$ cat config.mk
export PLATFORM = asap7
export DESIGN_NAME = i2c_master_seq
export DESIGN_NICKNAME = d
export VERILOG_FILES = /design/src/rtl/i2c_master_seq.sv
export SDC_FILE = /design/constraint.sdc
export NUM_CORES = 1
export LEC_CHECK = 0
export BUFFER_PORTS_ARGS = -buffer_cell BUFx3_ASAP7_75t_R
export CAP_MARGIN = 25
export CORE_AREA = 1 1 12.2 9.1
export CORNER = TC
export DETAILED_ROUTE_END_ITERATION = 6
export DIE_AREA = 0 0 13.2 10.1
export GPL_TIMING_DRIVEN = 0
export PLACE_DENSITY = 0.86
export SLEW_MARGIN = 10
export SYNTH_ARGS = -nofsm -noshare
export SYNTH_HDL_FRONTEND = slang
export SYNTH_SLANG_ARGS = --single-unit
$ cat constraint.sdc
# times in ps, capacitances in fF
create_clock -name clk -period 430 [get_ports clk]
set_input_delay 64.5 -clock clk [delete_from_list [all_inputs] [get_ports clk]]
set_output_delay 64.5 -clock clk [all_outputs]
set_load 2 [all_outputs]
$ cat src/rtl/i2c_master_seq.sv
// i2c_master_seq: byte-level I2C master sequencer.
// Accepts START/WRITE/READ/STOP commands over a valid/ready port. It drives
// the open-drain enables with quarter-period SCL timing and honours slave
// clock stretching. It returns one response per accepted command.
// Ports:
//   clk, rst_n                        - clock, synchronous active-low reset
//   cmd_valid/cmd_ready               - command handshake
//   cmd_op/cmd_data/cmd_nack          - opcode, write byte, read ACK bit
//   rsp_valid/rsp_data/rsp_ack/rsp_err - one-cycle response and its payload
//   busy                              - bus owned (not IDLE)
//   scl_oe/sda_oe                     - 1 = release line, 0 = drive low
//   scl_in/sda_in                     - resolved bus levels
module i2c_master_seq #(
    parameter int unsigned CLK_DIV = 8
) (
    input  logic       clk,
    input  logic       rst_n,
    input  logic       cmd_valid,
    output logic       cmd_ready,
    input  logic [1:0] cmd_op,
    input  logic [7:0] cmd_data,
    input  logic       cmd_nack,
    output logic       rsp_valid,
    output logic [7:0] rsp_data,
    output logic       rsp_ack,
    output logic       rsp_err,
    output logic       busy,
    output logic       scl_oe,
    output logic       sda_oe,
    input  logic       scl_in,
    input  logic       sda_in
);
    localparam int unsigned CNT_W = 16;
    localparam logic [CNT_W-1:0] CNT_LAST = CNT_W'(CLK_DIV - 1);

    localparam logic [2:0] S_IDLE   = 3'd0;
    localparam logic [2:0] S_HOLD   = 3'd1;
    localparam logic [2:0] S_START  = 3'd2;
    localparam logic [2:0] S_RSTART = 3'd3;
    localparam logic [2:0] S_BIT    = 3'd4;
    localparam logic [2:0] S_STOP   = 3'd5;

    localparam logic [1:0] OP_START = 2'd0;
    localparam logic [1:0] OP_WRITE = 2'd1;
    localparam logic [1:0] OP_READ  = 2'd2;

    logic [2:0]       state_q, state_d;
    logic [2:0]       qtr_q, qtr_d;
    logic [CNT_W-1:0] cnt_q, cnt_d;
    logic [3:0]       bit_q, bit_d;
    logic [1:0]       op_q, op_d;
    logic [7:0]       data_q, data_d;
    logic             nack_q, nack_d;
    logic [8:0]       rx_q, rx_d;
    logic             scl_oe_q, scl_oe_d;
    logic             sda_oe_q, sda_oe_d;
    logic             cmd_ready_q, cmd_ready_d;
    logic             busy_q, busy_d;
    logic             rsp_valid_q, rsp_valid_d;
    logic [7:0]       rsp_data_q, rsp_data_d;
    logic             rsp_ack_q, rsp_ack_d;
    logic             rsp_err_q, rsp_err_d;

    logic       stall;
    logic       qend;
    logic       done;
    logic [2:0] last_qtr;
    logic       bit_val;

    // Next-state, counters, response and next line levels
    always_comb begin
        state_d     = state_q;
        qtr_d       = qtr_q;
        cnt_d       = cnt_q;
        bit_d       = bit_q;
        op_d        = op_q;
        data_d      = data_q;
        nack_d      = nack_q;
        rx_d        = rx_q;
        rsp_valid_d = 1'b0;
        rsp_data_d  = rsp_data_q;
        rsp_ack_d   = rsp_ack_q;
        rsp_err_d   = rsp_err_q;
        done        = 1'b0;
        bit_val     = 1'b1;
        scl_oe_d    = 1'b1;
        sda_oe_d    = 1'b1;

        // A released SCL still read low means a slave is stretching the clock
        stall = scl_oe_q && !scl_in && (state_q != S_IDLE) && (state_q != S_HOLD);
        qend  = (cnt_q == CNT_LAST) && !stall;

        case (state_q)
            S_START:  last_qtr = 3'd2;
            S_RSTART: last_qtr = 3'd4;
            S_BIT:    last_qtr = 3'd3;
            default:  last_qtr = 3'd2;
        endcase

        case (state_q)
            S_IDLE, S_HOLD: begin
                cnt_d = '0;
                qtr_d = '0;
                bit_d = '0;
                // cmd_ready is high in both of these states
                if (cmd_valid) begin
                    op_d   = cmd_op;
                    data_d = cmd_data;
                    nack_d = cmd_nack;
                    if (cmd_op == OP_START) begin
                        state_d = (state_q == S_IDLE) ? S_START : S_RSTART;
                    end else if (state_q == S_IDLE) begin
                        rsp_valid_d = 1'b1;
                        rsp_err_d   = 1'b1;
                        rsp_data_d  = '0;
                        rsp_ack_d   = 1'b0;
                    end else begin
                        state_d = (cmd_op == OP_WRITE || cmd_op == OP_READ) ? S_BIT : S_STOP;
                    end
                end
            end
            default: begin
                if (!stall) begin
                    cnt_d = qend ? '0 : cnt_q + CNT_W'(1);
                end
                if (qend) begin
                    if (qtr_q == last_qtr) begin
                        qtr_d = '0;
                        if (state_q == S_BIT) begin
                            // Sample in the last cycle of the SCL-high quarter
                            rx_d = {rx_q[7:0], sda_in};
                            if (bit_q == 4'd8) begin
                                done = 1'b1;
                            end else begin
                                bit_d = bit_q + 4'd1;
                            end
                        end else begin
                            done = 1'b1;
                        end
                    end else begin
                        qtr_d = qtr_q + 3'd1;
                    end
                end
                if (done) begin
                    state_d     = (state_q == S_STOP) ? S_IDLE : S_HOLD;
                    rsp_valid_d = 1'b1;
                    rsp_err_d   = 1'b0;
                    rsp_data_d  = (op_q == OP_READ) ? rx_d[8:1] : 8'h00;
                    rsp_ack_d   = (op_q == OP_WRITE) ? rx_d[0] :
                                  (op_q == OP_READ)  ? nack_q  : 1'b0;
                end
            end
        endcase

        // SDA level of the bit about to be driven; 1 releases for slave data/ACK
        if (op_d == OP_WRITE && bit_d < 4'd8) begin
            bit_val = data_d[3'(4'd7 - bit_d)];
        end else if (op_d == OP_READ && bit_d == 4'd8) begin
            bit_val = nack_d;
        end

        // Line levels follow the state/quarter being entered
        case (state_d)
            S_IDLE: begin
                scl_oe_d = 1'b1;
                sda_oe_d = 1'b1;
            end
            S_START: begin
                scl_oe_d = (qtr_d < 3'd2);
                sda_oe_d = 1'b0;
            end
            S_RSTART: begin
                scl_oe_d = (qtr_d != 3'd0) && (qtr_d != 3'd4);
                sda_oe_d = (qtr_d < 3'd2);
            end
            S_BIT: begin
                scl_oe_d = (qtr_d >= 3'd2);
                sda_oe_d = bit_val;
            end
            S_STOP: begin
                scl_oe_d = (qtr_d != 3'd0);
                sda_oe_d = (qtr_d == 3'd2);
            end
            default: begin
                scl_oe_d = 1'b0;
                sda_oe_d = 1'b0;
            end
        endcase

        cmd_ready_d = (state_d == S_IDLE) || (state_d == S_HOLD);
        busy_d      = (state_d != S_IDLE);
    end

    // State and output registers
    always_ff @(posedge clk) begin
        if (!rst_n) begin
            state_q     <= S_IDLE;
            qtr_q       <= '0;
            cnt_q       <= '0;
            bit_q       <= '0;
            op_q        <= '0;
            data_q      <= '0;
            nack_q      <= 1'b0;
            rx_q        <= '0;
            scl_oe_q    <= 1'b1;
            sda_oe_q    <= 1'b1;
            cmd_ready_q <= 1'b1;
            busy_q      <= 1'b0;
            rsp_valid_q <= 1'b0;
            rsp_data_q  <= '0;
            rsp_ack_q   <= 1'b0;
            rsp_err_q   <= 1'b0;
        end else begin
            state_q     <= state_d;
            qtr_q       <= qtr_d;
            cnt_q       <= cnt_d;
            bit_q       <= bit_d;
            op_q        <= op_d;
            data_q      <= data_d;
            nack_q      <= nack_d;
            rx_q        <= rx_d;
            scl_oe_q    <= scl_oe_d;
            sda_oe_q    <= sda_oe_d;
            cmd_ready_q <= cmd_ready_d;
            busy_q      <= busy_d;
            rsp_valid_q <= rsp_valid_d;
            rsp_data_q  <= rsp_data_d;
            rsp_ack_q   <= rsp_ack_d;
            rsp_err_q   <= rsp_err_d;
        end
    end

    assign cmd_ready = cmd_ready_q;
    assign busy      = busy_q;
    assign rsp_valid = rsp_valid_q;
    assign rsp_data  = rsp_data_q;
    assign rsp_ack   = rsp_ack_q;
    assign rsp_err   = rsp_err_q;
    assign scl_oe    = scl_oe_q;
    assign sda_oe    = sda_oe_q;

endmodule

==> results of run 1 <==
-- worst reg2reg max path: stages, from the launching register on --
cell and delay [ps]:
DFFHQNx1 51, BUFx3 27, INVx2 16, OR3x2 44, AND5x1 34, OA211x2 33
BUFx3 30, AND5x1 42, OR3x1 40, OA211x2 39, OA211x2 39, OAI21x1 14
-- sequential cells by signal, summed over array words and instances, names as in the netlist --
register   flops
bit_q          4
busy           1
cmd_ready      1
cnt_q         16
data_q         8
nack_q         1
op_q           2
qtr_q          3
rsp_ack        1
rsp_data       8
rsp_err        1
rsp_valid      1
rx_q           9
scl_oe         1
sda_oe         1
state_q        3
-- cell usage after synthesis, types with 3 or more instances --
cell | n | area (um2)
AO21x1 | 20 | 1.75
XOR2x2 | 8 | 1.28
AOI21x1 | 5 | 0.583
OR4x1 | 5 | 0.510
OA211x2 | 15 | 1.75
OR3x1 | 13 | 1.14
OR2x2 | 13 | 1.14
AND3x1 | 22 | 1.92
INVx1 | 33 | 1.44
NAND2x1 | 17 | 1.49
AND4x1 | 9 | 0.919
NOR2x1 | 19 | 1.66
NAND3x1 | 4 | 0.642
XNOR2x2 | 4 | 0.642
AND2x2 | 42 | 3.67
OAI21x1 | 6 | 0.700
BUFx2 | 11 | 0.802
DFFHQNx1 | 61 | 17.8
OA21x2 | 8 | 0.816
AOI221x1 | 4 | 0.816
OAI22x1 | 11 | 1.60
OR5x1 | 3 | 0.350
AO221x1 | 3 | 0.437
AND5x1 | 4 | 0.467
BUFx3 | 3 | 0.262
-- routing by layer --
layer	share of wire, %	vias to the layer above
M6	0.12	0
M2	40	1690
M1	-	1333
M4	14	33
M7	0	-
M5	1.7	2
M3	44	221
-- final timing paths --
| kind | startpoint | end | cells after the start |
|---|---|---|---|
| setup / recovery | state_q[0] | sda_oe | 11 |
| hold / removal | cmd_data[3] | data_q[3] | 3 |
| setup reg to reg | state_q[0] | sda_oe | 11 |
| hold reg to reg | data_q[7] | data_q[7] | 2 |
-- power groups by stage --
stage,clock network [mW],registers (mW),logic [mW]
final,0.124,0.174,0.0326
after global routing,0.131,0.174,0.0342
after CTS,0.125,0.174,0.0325
after detailed placement,0,0.181,0.0321
after global placement,0,0.181,0.0318
after floorplan,0,0.180,0.0240
-- logic make-up (layout without fill, tap and decap cells) --
group / Yosys count / after routing / synth area share [%]
compound gates: 80 / 80 / 20.8
flops: 61 / 61 / 38.2
xor+xnor: 12 / 12 / 4.13
simple gates: 155 / 155 / 31.0
buf+inv: 50 / 96 / 5.89
-- what timing repair did --
| action | in CTS | in global routing |
|---|---|---|
| pin swaps | 1 | 1 |
| setup buffers | 2 | 0 |
| setup endpoints to repair | 2 | 2 |
| resized for setup | 0 | 1 |
-- cell type report --
type | count | area (um2) | area share, %
multi-input cells | 247 | 26.0 | 49.4
flip-flops and latches | 61 | 17.8 | 33.7
repair buffers | 32 | 2.80 | 5.31
well taps | 58 | 1.69 | 3.21
clock buffers | 14 | 1.63 | 3.10
inverters | 35 | 1.56 | 2.96
plain buffers | 15 | 1.21 | 2.30
==> reports/qor.yml, run 1 <==
status:
  status: "completed"
worst_setup_path:
  slowest_delay_ps: 51
  crit_slowest_cell: "DFFHQNx1"
  path_cells: "BUFx3, INVx2, OR3x2, AND5x1, OA211x2, BUFx3, AND5x1, OR3x1, OA211x2, OA211x2, OAI21x1"
  arrival_ps: 470
  path_max_fanout: 10
  critPathTopFamily: "simple AND/OR/NAND/NOR gates"
  endpoint_kind: "flip-flop"
  worstPathRequired_ps: 479
  cp_common_cell: "OA211x2"
  worstSetupStartpointType: "flip-flop"
  critPathKind: "flip-flop to flip-flop"
  crit_buf_inv: 3
  r2r_slack_ps: 9
timing:
  setup_violations: 0
  fin_worst_skew_ps: 3.92
  setup_ws_ps: 9.16
  finalSetupTns_ps: 0
  fin_crit_ps: 421
  worst_pin_slew_ps: 99.6
  drv_slew: 0
  max_freq_ghz: 2.38
  min_period_over_period_pct: 97.9
  fin_hold_ws_ps: 28.1
  slew_headroom_pct: 68.9
  final_hold_viol_count: 0
  grt_setup_unrepaired: "true"
routing:
  routed-wl-m3_um: 370
  drt-m2-wl_um: 335
  remaining_drc_errors: 0
  avgRoutedWirePerCell_um: 1.81
  m4_wirelength_um: 115
  drt_iter0_drc: 89
  drt_pass1_iterations: 4
  vias_per_cell: 7.10
  antenna_left: 0
  routed_wl_um: 837
  via_count: 3279
clock_network:
  cts-buffers-inserted: 9
  numClockSinks: 61
  cts-root-buf: "BUFx4"
  cts_tree: "built"
  postCtsHoldBufs: 0
  clock_path_buffers: 2
  clk_latency_ps: 62
  htree_num_levels: 3
  path_clk_slew_ps: 20
pwr:
  p_int_mw: 0.255
  power-per-cell-area_nw_per_um2: 6270
  pwr-share-comb_pct: 9.9
  switching_share_pct: 22.7
  p_seq_share_pct: 52.7
  cellLeakagePower_nw: 51.5
  power.switching_mw: 0.0751
  vdd_drop_max_uv: 2820
  p_clk_share_pct: 37.4
  power_mw: 0.331
place:
  gp_congestion: 0.574
  dpl_cell_area_um2: 50.9
  dp.cells: 446
  dpl.hpwl_um: 634
  preCtsSetupSlack_ps: -12.8
  numPortBuffers: 30
global_route:
  grt_pass1_wl_um: 1390
  grt_pass1_vias: 3094
  grt_util_all_layers_pct: 8.06
  grtUsagem2_pct: 19.4
  grt.overflow.total: 0
  grtUsagem4_pct: 3.98
  busiest_layer: "M2"
  grt_max_degree: 11
  use_m3_pct: 14.1
logic_synthesis:
  async_flop_share_pct: 0
  ys_seq_area_share_pct: 38.2
  synth_area_um2: 46.6
  ys.flop_type: "DFFHQNx1"
  synth_area_per_cell_um2: 0.130
  ys_ff_latch: 61
  yosysWarnings: 1
  synth_nets: 374
  netlist_instances: 358
  ys_types: 35
layout:
  fin_cells: 462
  diodes: 0
  final_cell_mix: "DFFHQNx1, AND2x2, BUFx3, INVx1, AND3x1"
  synthToLayoutAreaGrowth_pct: 13.2
  final_common_cell: "DFFHQNx1"
  final_area_um2: 52.7
  drive_gt1_share_pct: 39.1
  nets: 417
  num-fill-cells: 431
  fin_util_pct: 60.5
die:
  std_cell_rows: 29
  core_area_um2: 87.1
  die_w_um: 13.2
  initial_core_util_pct: 53.5
  ios: 31
  dieArea_um2: 133
  die_height_um: 10.1
flow_run:
  maxCapViolCount: 0
worst_hold_path:
  hold_class: "input port to flip-flop"
(Power assumes the default switching activity.)
==> inputs of run 2 (changes only) <==
--- a/config.mk
+++ b/config.mk
@@ -7,12 +7,13 @@
 export LEC_CHECK = 0
 export BUFFER_PORTS_ARGS = -buffer_cell BUFx3_ASAP7_75t_R
 export CAP_MARGIN = 25
-export CORE_AREA = 1 1 12.2 9.1
+export CORE_AREA = 1 1 11.8 8.8
 export CORNER = TC
 export DETAILED_ROUTE_END_ITERATION = 6
-export DIE_AREA = 0 0 13.2 10.1
+export DIE_AREA = 0 0 12.8 9.8
 export GPL_TIMING_DRIVEN = 0
-export PLACE_DENSITY = 0.86
+export MAX_ROUTING_LAYER = M5
+export PLACE_DENSITY = 0.88
 export SLEW_MARGIN = 10
 export SYNTH_ARGS = -nofsm -noshare
 export SYNTH_HDL_FRONTEND = slang
==> constraint.sdc (replaced) <==
# times in ps, capacitances in fF
create_clock -name clk -period 415 [get_ports clk]
set_input_delay 62.25 -clock clk [delete_from_list [all_inputs] [get_ports clk]]
set_output_delay 62.25 -clock clk [all_outputs]
set_load 2 [all_outputs]
==> reports/qor.yml, run 2 (same netlist as run 1, synthesis figures left out) <==
status:
  status: "completed"
routing:
  antenna_left: 0  # unchanged
  m4_wirelength_um: 100  # -13%
  vias_per_cell: 7.19  # +1.2%
  drt-m2-wl_um: 350  # +4.5%
  routed_wl_um: 873  # +4.3%
  routed-wl-m3_um: 406  # +9.7%
  drt_pass1_iterations: 4  # unchanged
  avgRoutedWirePerCell_um: 1.86  # +2.7%
  via_count: 3370  # +2.8%
  drt_iter0_drc: 71  # -20%
  remaining_drc_errors: 0  # unchanged
timing:
  drv_slew: 0  # unchanged
  min_period_over_period_pct: 98.2  # +0.34 points
  setup_violations: 0  # unchanged
  final_hold_viol_count: 0  # unchanged
  max_freq_ghz: 2.45  # +3.3%
  worst_pin_slew_ps: 98.3  # -1.27 ps
  slew_headroom_pct: 69.3  # +0.40 points
  fin_worst_skew_ps: 3.63  # -0.293 ps
  fin_crit_ps: 408  # -13.3 ps
layout:
  drive_gt1_share_pct: 41.6  # +2.5 points
  final_common_cell: "DFFHQNx1"
  final_cell_mix: "DFFHQNx1, BUFx3, AND2x2, INVx1, AND3x1"
  reg.largest.list: "cnt_q x16, rx_q x9"
  fin_util_pct: 66.9  # +6.4 points
  diodes: 0  # unchanged
  nets: 424  # +1.7%
  largest_reg_flops: 16  # unchanged
  register_area_um2: 17.8  # unchanged
  largest-register: "cnt_q"
  synthToLayoutAreaGrowth_pct: 16.7
  multiInputGateArea_um2: 26.4  # +1.2%
  fin_cells: 469  # +1.5%
  num-fill-cells: 405  # -6.0%
die:
  die_height_um: 9.80  # -3.0%
  core_area_um2: 81.2  # -6.7%
  std_cell_rows: 28  # -3.4%
  initial_core_util_pct: 57.3  # +3.9 points
  dieArea_um2: 125  # -5.9%
  ios: 31  # unchanged
  die_w_um: 12.8  # -3.0%
pwr:
  power-per-cell-area_nw_per_um2: 7110  # +13%
  cellLeakagePower_nw: 54.6  # +6.0%
  vdd_drop_max_uv: 2940  # +4.2%
place:
  gp_congestion: 0.645  # +12%
  dpl.hpwl_um: 644  # +1.7%
  numPortBuffers: 30  # unchanged
  dp.cells: 444  # -0.45%
clock_network:
  path_clk_slew_ps: 21  # +2 ps
  cts_tree: "built"
  clock_path_buffers: 2  # unchanged
  clk_latency_ps: 61  # about the same
  numClockSinks: 61  # unchanged
  cts-root-buf: "BUFx4"
  cts-buffers-inserted: 9  # unchanged
  htree_num_levels: 3  # unchanged
  postCtsHoldBufs: 0  # unchanged
global_route:
  grt_util_all_layers_pct: 11.1  # +3.0 points
  grt_pass1_vias: 3163  # +2.2%
  grt_pass1_wl_um: 1390  # +0.14%
  grt_max_degree: 12  # +1
  grt.overflow.total: 0  # unchanged
worst_setup_path:
  cp_common_cell: "OA211x2"
  path_cells: "BUFx6f, AOI211x1, BUFx3, NOR2x2, AND3x2, OA211x2, NOR2x2, OR3x1, OA211x2, OA211x2, OAI21x1"
  worstReg2RegStart: "state_q[1]"
  worstSetupStartpointType: "flip-flop"
  crit_buf_inv: 2  # -1
  cp.depth: 11  # unchanged
  critPathTopFamily: "compound AO/OA/AOI/OAI gates"
  crit_slowest_cell: "DFFHQNx1"
  arrival_ps: 456  # -14 ps
  endpoint_kind: "flip-flop"
  r2r_cells: 11  # unchanged
  crit_start: "state_q[1]"
  path_max_fanout: 10  # unchanged
  worstPathRequired_ps: 464  # -16 ps
  critPathKind: "flip-flop to flip-flop"
  slowest_delay_ps: 60  # +9 ps
worst_hold_path:
  worstHoldStart: "cmd_data[7]"
  hold_class: "input port to flip-flop"
  min_path_cells: 3  # unchanged
flow_run:
  maxCapViolCount: 0  # unchanged
==> run 2: cell count changes in the layout (fill, tap and decap cells not counted), sizes merged <==
cell	before	now
INV	35	37
BUF	61	68
==> run 2: per-stage QoR <==
step	setup WS, ps	setup TNS, ps	area, um2	power (mW)	hold slack, ps
6_report	7.42	0	54.4	0.387	25.0
3_5_place_dp	-19.8	-38.9	50.9	0.221	69.2
3_3_place_gp	-15.9	-26.8	50.9	0.220	68.5
4_1_cts	0.621	0	53.6	0.387	24.8
5_1_grt	-1.10	-1.10	54.4	0.395	22.6
2_1_floorplan	2.31	0	46.6	0.212	66.8
==> run 2: timing repair <==
| action | in CTS | in global routing |
|---|---|---|
| pin swaps | 3 | 5 |
| gates resized for setup | 1 | 5 |
| setup endpoints to repair | 3 | 4 |
| setup buffers | 3 | 8 |
==> run 2: cell type report <==
type,instances,share of cell area [%]
inverters,35,2.87
repair buffers,41,6.60
well taps,56,3.00
clock buffers,14,4.00
multi-input cells,247,48.5
clock inverters,2,0.322
flip-flops and latches,61,32.7
plain buffers,13,1.98
==> run 2: final timing paths <==
check	endpoint	slack, ps
worst max register to register	sda_oe	7
worst max-delay path	sda_oe	7
worst min register to register	rsp_data[1]	69
worst min-delay path	data_q[7]	25
==> run 2: layer usage <==
metal | GRT usage [%] | part of all wire, %
M6 | - | 0
M7 | - | 0
M5 | 1.94 | 1.8
M2 | 20.5 | 40
M3 | 16.0 | 47
M4 | 3.21 | 11
==> run 2: worst min-delay path, cell delays in order <==
cell and delay [ps]:
BUFx3 14, NAND2x1 14, AOI21x1 11
==> run 2: power by group <==
part	internal (mW)	switching [mW]
combinational	0.0169	0.0175
clock	0.105	0.0666
sequential	0.178	0.00266
total	0.300	0.0867
==> inputs of run 3 (changes only) <==
--- a/config.mk
+++ b/config.mk
@@ -5,15 +5,17 @@
 export SDC_FILE = /design/constraint.sdc
 export NUM_CORES = 1
 export LEC_CHECK = 0
+export ABC_AREA = 1
 export BUFFER_PORTS_ARGS = -buffer_cell BUFx3_ASAP7_75t_R
 export CAP_MARGIN = 25
-export CORE_AREA = 1 1 11.8 8.8
+export CORE_AREA = 1 1 12.8 9.5
 export CORNER = TC
 export DETAILED_ROUTE_END_ITERATION = 6
-export DIE_AREA = 0 0 12.8 9.8
+export DIE_AREA = 0 0 13.8 10.5
 export GPL_TIMING_DRIVEN = 0
 export MAX_ROUTING_LAYER = M5
-export PLACE_DENSITY = 0.88
+export PLACE_DENSITY = 0.87
+export REMOVE_ABC_BUFFERS = 1
 export SLEW_MARGIN = 10
 export SYNTH_ARGS = -nofsm -noshare
 export SYNTH_HDL_FRONTEND = slang
==> constraint.sdc (replaced) <==
# times in ps, capacitances in fF
create_clock -name clk -period 494 [get_ports clk]
set_input_delay 74.1 -clock clk [delete_from_list [all_inputs] [get_ports clk]]
set_output_delay 74.1 -clock clk [all_outputs]
set_load 2 [all_outputs]
==> reports/qor.yml, run 3 <==
logic_synthesis:
  yosys-top-cells-area: "DFFHQNx1, NOR2x1, NAND2x1"
  synth_commonest_cells: "NOR2x1, INVx1, DFFHQNx1"
  synth.top_cell.area_share_pct: 32.0  # -6.2 points
  synth_compound_area_share_pct: 18.3  # -2.5 points
  synthMostInstantiatedCell: "NOR2x1"
  async_flop_share_pct: 0  # unchanged
  synthSimpleGateAreaFrac_pct: 40.0  # +9.0 points
  ys_types: 33  # -5.7%
  ys_seq_area_share_pct: 32.0  # -6.2 points
  synth_fa_ha_area_share_pct: 0  # unchanged
  synth_area_um2: 55.6  # +19%
  ys_ff_latch: 61  # unchanged
  netlist_instances: 470  # +31%
  synth_area_per_cell_um2: 0.118  # -9.1%
  synth_comb_area_leader: "simple AND/OR/NAND/NOR gates"
  ys.flop_type: "DFFHQNx1"
  yosysWarnings: 1  # unchanged
  synth_top_area_cell: "DFFHQNx1"
  synth_xor_xnor_area_share_pct: 1.44  # -2.7 points
layout:
  final_common_cell: "NOR2x1"
  nets: 515  # +21%
  drive_gt1_share_pct: 29.4  # -12 points
  reg.largest.list: "cnt_q x16, rx_q x9"
  final_cell_mix: "NOR2x1, INVx1, DFFHQNx1, NAND2x1, AND2x2"
  diodes: 0  # unchanged
  largest-register: "cnt_q"
  register_area_um2: 17.8  # unchanged
  num-fill-cells: 523  # +29%
  largest_reg_flops: 16  # unchanged
  multiInputGateArea_um2: 33.2  # +26%
  synthToLayoutAreaGrowth_pct: 8.74
timing:
  min_period_over_period_pct: 91.5  # -6.8 points
  fin_crit_ps: 452  # +44.2 ps
  fin_worst_skew_ps: 3.86  # +0.231 ps
  drv_slew: 0  # unchanged
  max_freq_ghz: 2.21  # -9.8%
  final_hold_viol_count: 0  # unchanged
  setup_violations: 0  # unchanged
  finalSetupTns_ps: 0  # unchanged
  slew_headroom_pct: 31.0  # -38 points
  worst_pin_slew_ps: 221  # +122 ps
  grt_setup_unrepaired: "false"
worst_setup_path:
  crit_buf_inv: 2  # unchanged
  arrival_ps: 499  # +43 ps
  endpoint_kind: "flip-flop"
  worstSetupStartpointType: "flip-flop"
  slowest_delay_ps: 102  # +42 ps
  crit_slowest_cell: "DFFHQNx1"
  worstPathRequired_ps: 542  # +78 ps
  critPathTopFamily: "simple AND/OR/NAND/NOR gates"
  path_max_fanout: 12  # +2
  critPathKind: "flip-flop to flip-flop"
  path_cells: "NAND2x2, NAND2x2, NAND2x1, INVx1, NAND3x1, NOR3x1, AOI21x1, INVx1, OR3x1, NAND3x2"
global_route:
  use_m3_pct: 15.1  # -0.92 points
  grtUsagem2_pct: 18.9  # -1.6 points
  grt_pass1_wl_um: 1510  # +8.9%
  grtUsagem4_pct: 2.88  # -0.33 points
  busiest_layer: "M2"
  grt_util_all_layers_pct: 10.3  # -0.79 points
  grt_max_degree: 25  # +13
  grt.overflow.total: 0  # unchanged
  grt_pass1_vias: 3543  # +12%
pwr:
  power-per-cell-area_nw_per_um2: 4800  # -33%
  vdd_drop_max_uv: 1470  # -50%
  cellLeakagePower_nw: 57.9  # +6.1%
  power_mw: 0.290  # -25%
clock_network:
  clk_latency_ps: 61  # about the same
  path_clk_slew_ps: 20  # -2 ps
  cts-root-buf: "BUFx4"
  cts-buffers-inserted: 9  # unchanged
  numClockSinks: 61  # unchanged
  htree_num_levels: 3  # unchanged
  clock_path_buffers: 2  # unchanged
  postCtsHoldBufs: 0  # unchanged
  cts_tree: "built"
  cts_resized: 0  # -1
  cts_setup_buffers: 0  # -3
routing:
  drt-m2-wl_um: 386  # +10%
  drt_iter0_drc: 40  # -44%
  routed-wl-m3_um: 402  # -0.99%
  vias_per_cell: 6.43  # -10%
  via_count: 3635  # +7.9%
  m4_wirelength_um: 64  # -36%
  drt_pass1_iterations: 3  # -1
  antenna_left: 0  # unchanged
  routed_wl_um: 870  # -0.34%
  remaining_drc_errors: 0  # unchanged
  avgRoutedWirePerCell_um: 1.54  # -17%
die:
  initial_core_util_pct: 56.4  # -0.92 points
  core_area_um2: 98.5  # +21%
  die_height_um: 10.5  # +7.1%
  dieArea_um2: 145  # +16%
  ios: 31  # unchanged
  die_w_um: 13.8  # +7.8%
  std_cell_rows: 31  # +11%
place:
  dpl.hpwl_um: 684  # +6.1%
  gp_congestion: 0.589  # -8.8%
  numPortBuffers: 30  # unchanged
worst_hold_path:
  hold_class: "input port to flip-flop"
flow_run:
  maxCapViolCount: 0  # unchanged
status:
  status: "completed"
[run 3: power by group]
group | total (mW) | internal [mW] | switching, mW
Combinational | 0.0300 | 0.0119 | 0.0180
Sequential | 0.151 | 0.149 | 0.00146
Clock | 0.109 | 0.0590 | 0.0499
[run 3: final cells by class]
cell class / instances / area share, %
Multi-Input combinational cell: 322 / 54.9
Sequential cell: 61 / 29.4
Inverter: 75 / 5.60
Timing Repair Buffer: 30 / 4.34
Tap cell: 62 / 2.99
Clock buffer: 15 / 2.75
[run 3: tightest hold or removal path, stage by stage]
cell and delay, ps:
BUFx3 14, NOR2x1 14, AOI211x1 20
[run 3: final timing paths]
kind              startpoint  endpoint  slack (ps)  cells past startpoint
setup / recovery  state_q[2]    scl_oe          42                     10
hold / removal        scl_in  cnt_q[0]          48                      3
hold reg to reg     cnt_q[0]  cnt_q[0]          65                      1
setup reg to reg  state_q[2]    scl_oe          42                     10
[run 3: cell families (layout without fill, tap and decap cells)]
logic type | after synthesis | in the layout
and+or+nand+nor | 222 | 222
DFF | 61 | 61
AOI/OAI and AO/OA | 95 | 95
xor gates and xnor gates | 5 | 5
buffers and inverters | 87 | 120
[run 3: metal layers]
layer | part of all wire [%] | vias to the layer above
M3 | 46 | 149
M4 | 7.4 | 27
M7 | 0 | -
M5 | 1.7 | 0
M6 | 0 | 0
M1 | - | 1532
M2 | 44 | 1927
[run 3: stage by stage]
step | worst slack [ps] | cells | hold WS [ps] | cell area [um2] | util, %
6_report | 42.2 | 565 | 47.7 | 60.4 | 61.3
3_5_place_dp | 43.1 | 550 | 65.9 | 58.8 | 59.6
3_3_place_gp | 46.4 | 550 | 63.6 | 58.8 | 59.6
5_1_grt | 24.4 | 565 | 48.0 | 60.4 | 61.3
4_1_cts | 44.0 | 565 | 47.4 | 60.4 | 61.3
2_1_floorplan | 86.7 | 458 | 61.9 | 54.3 | -
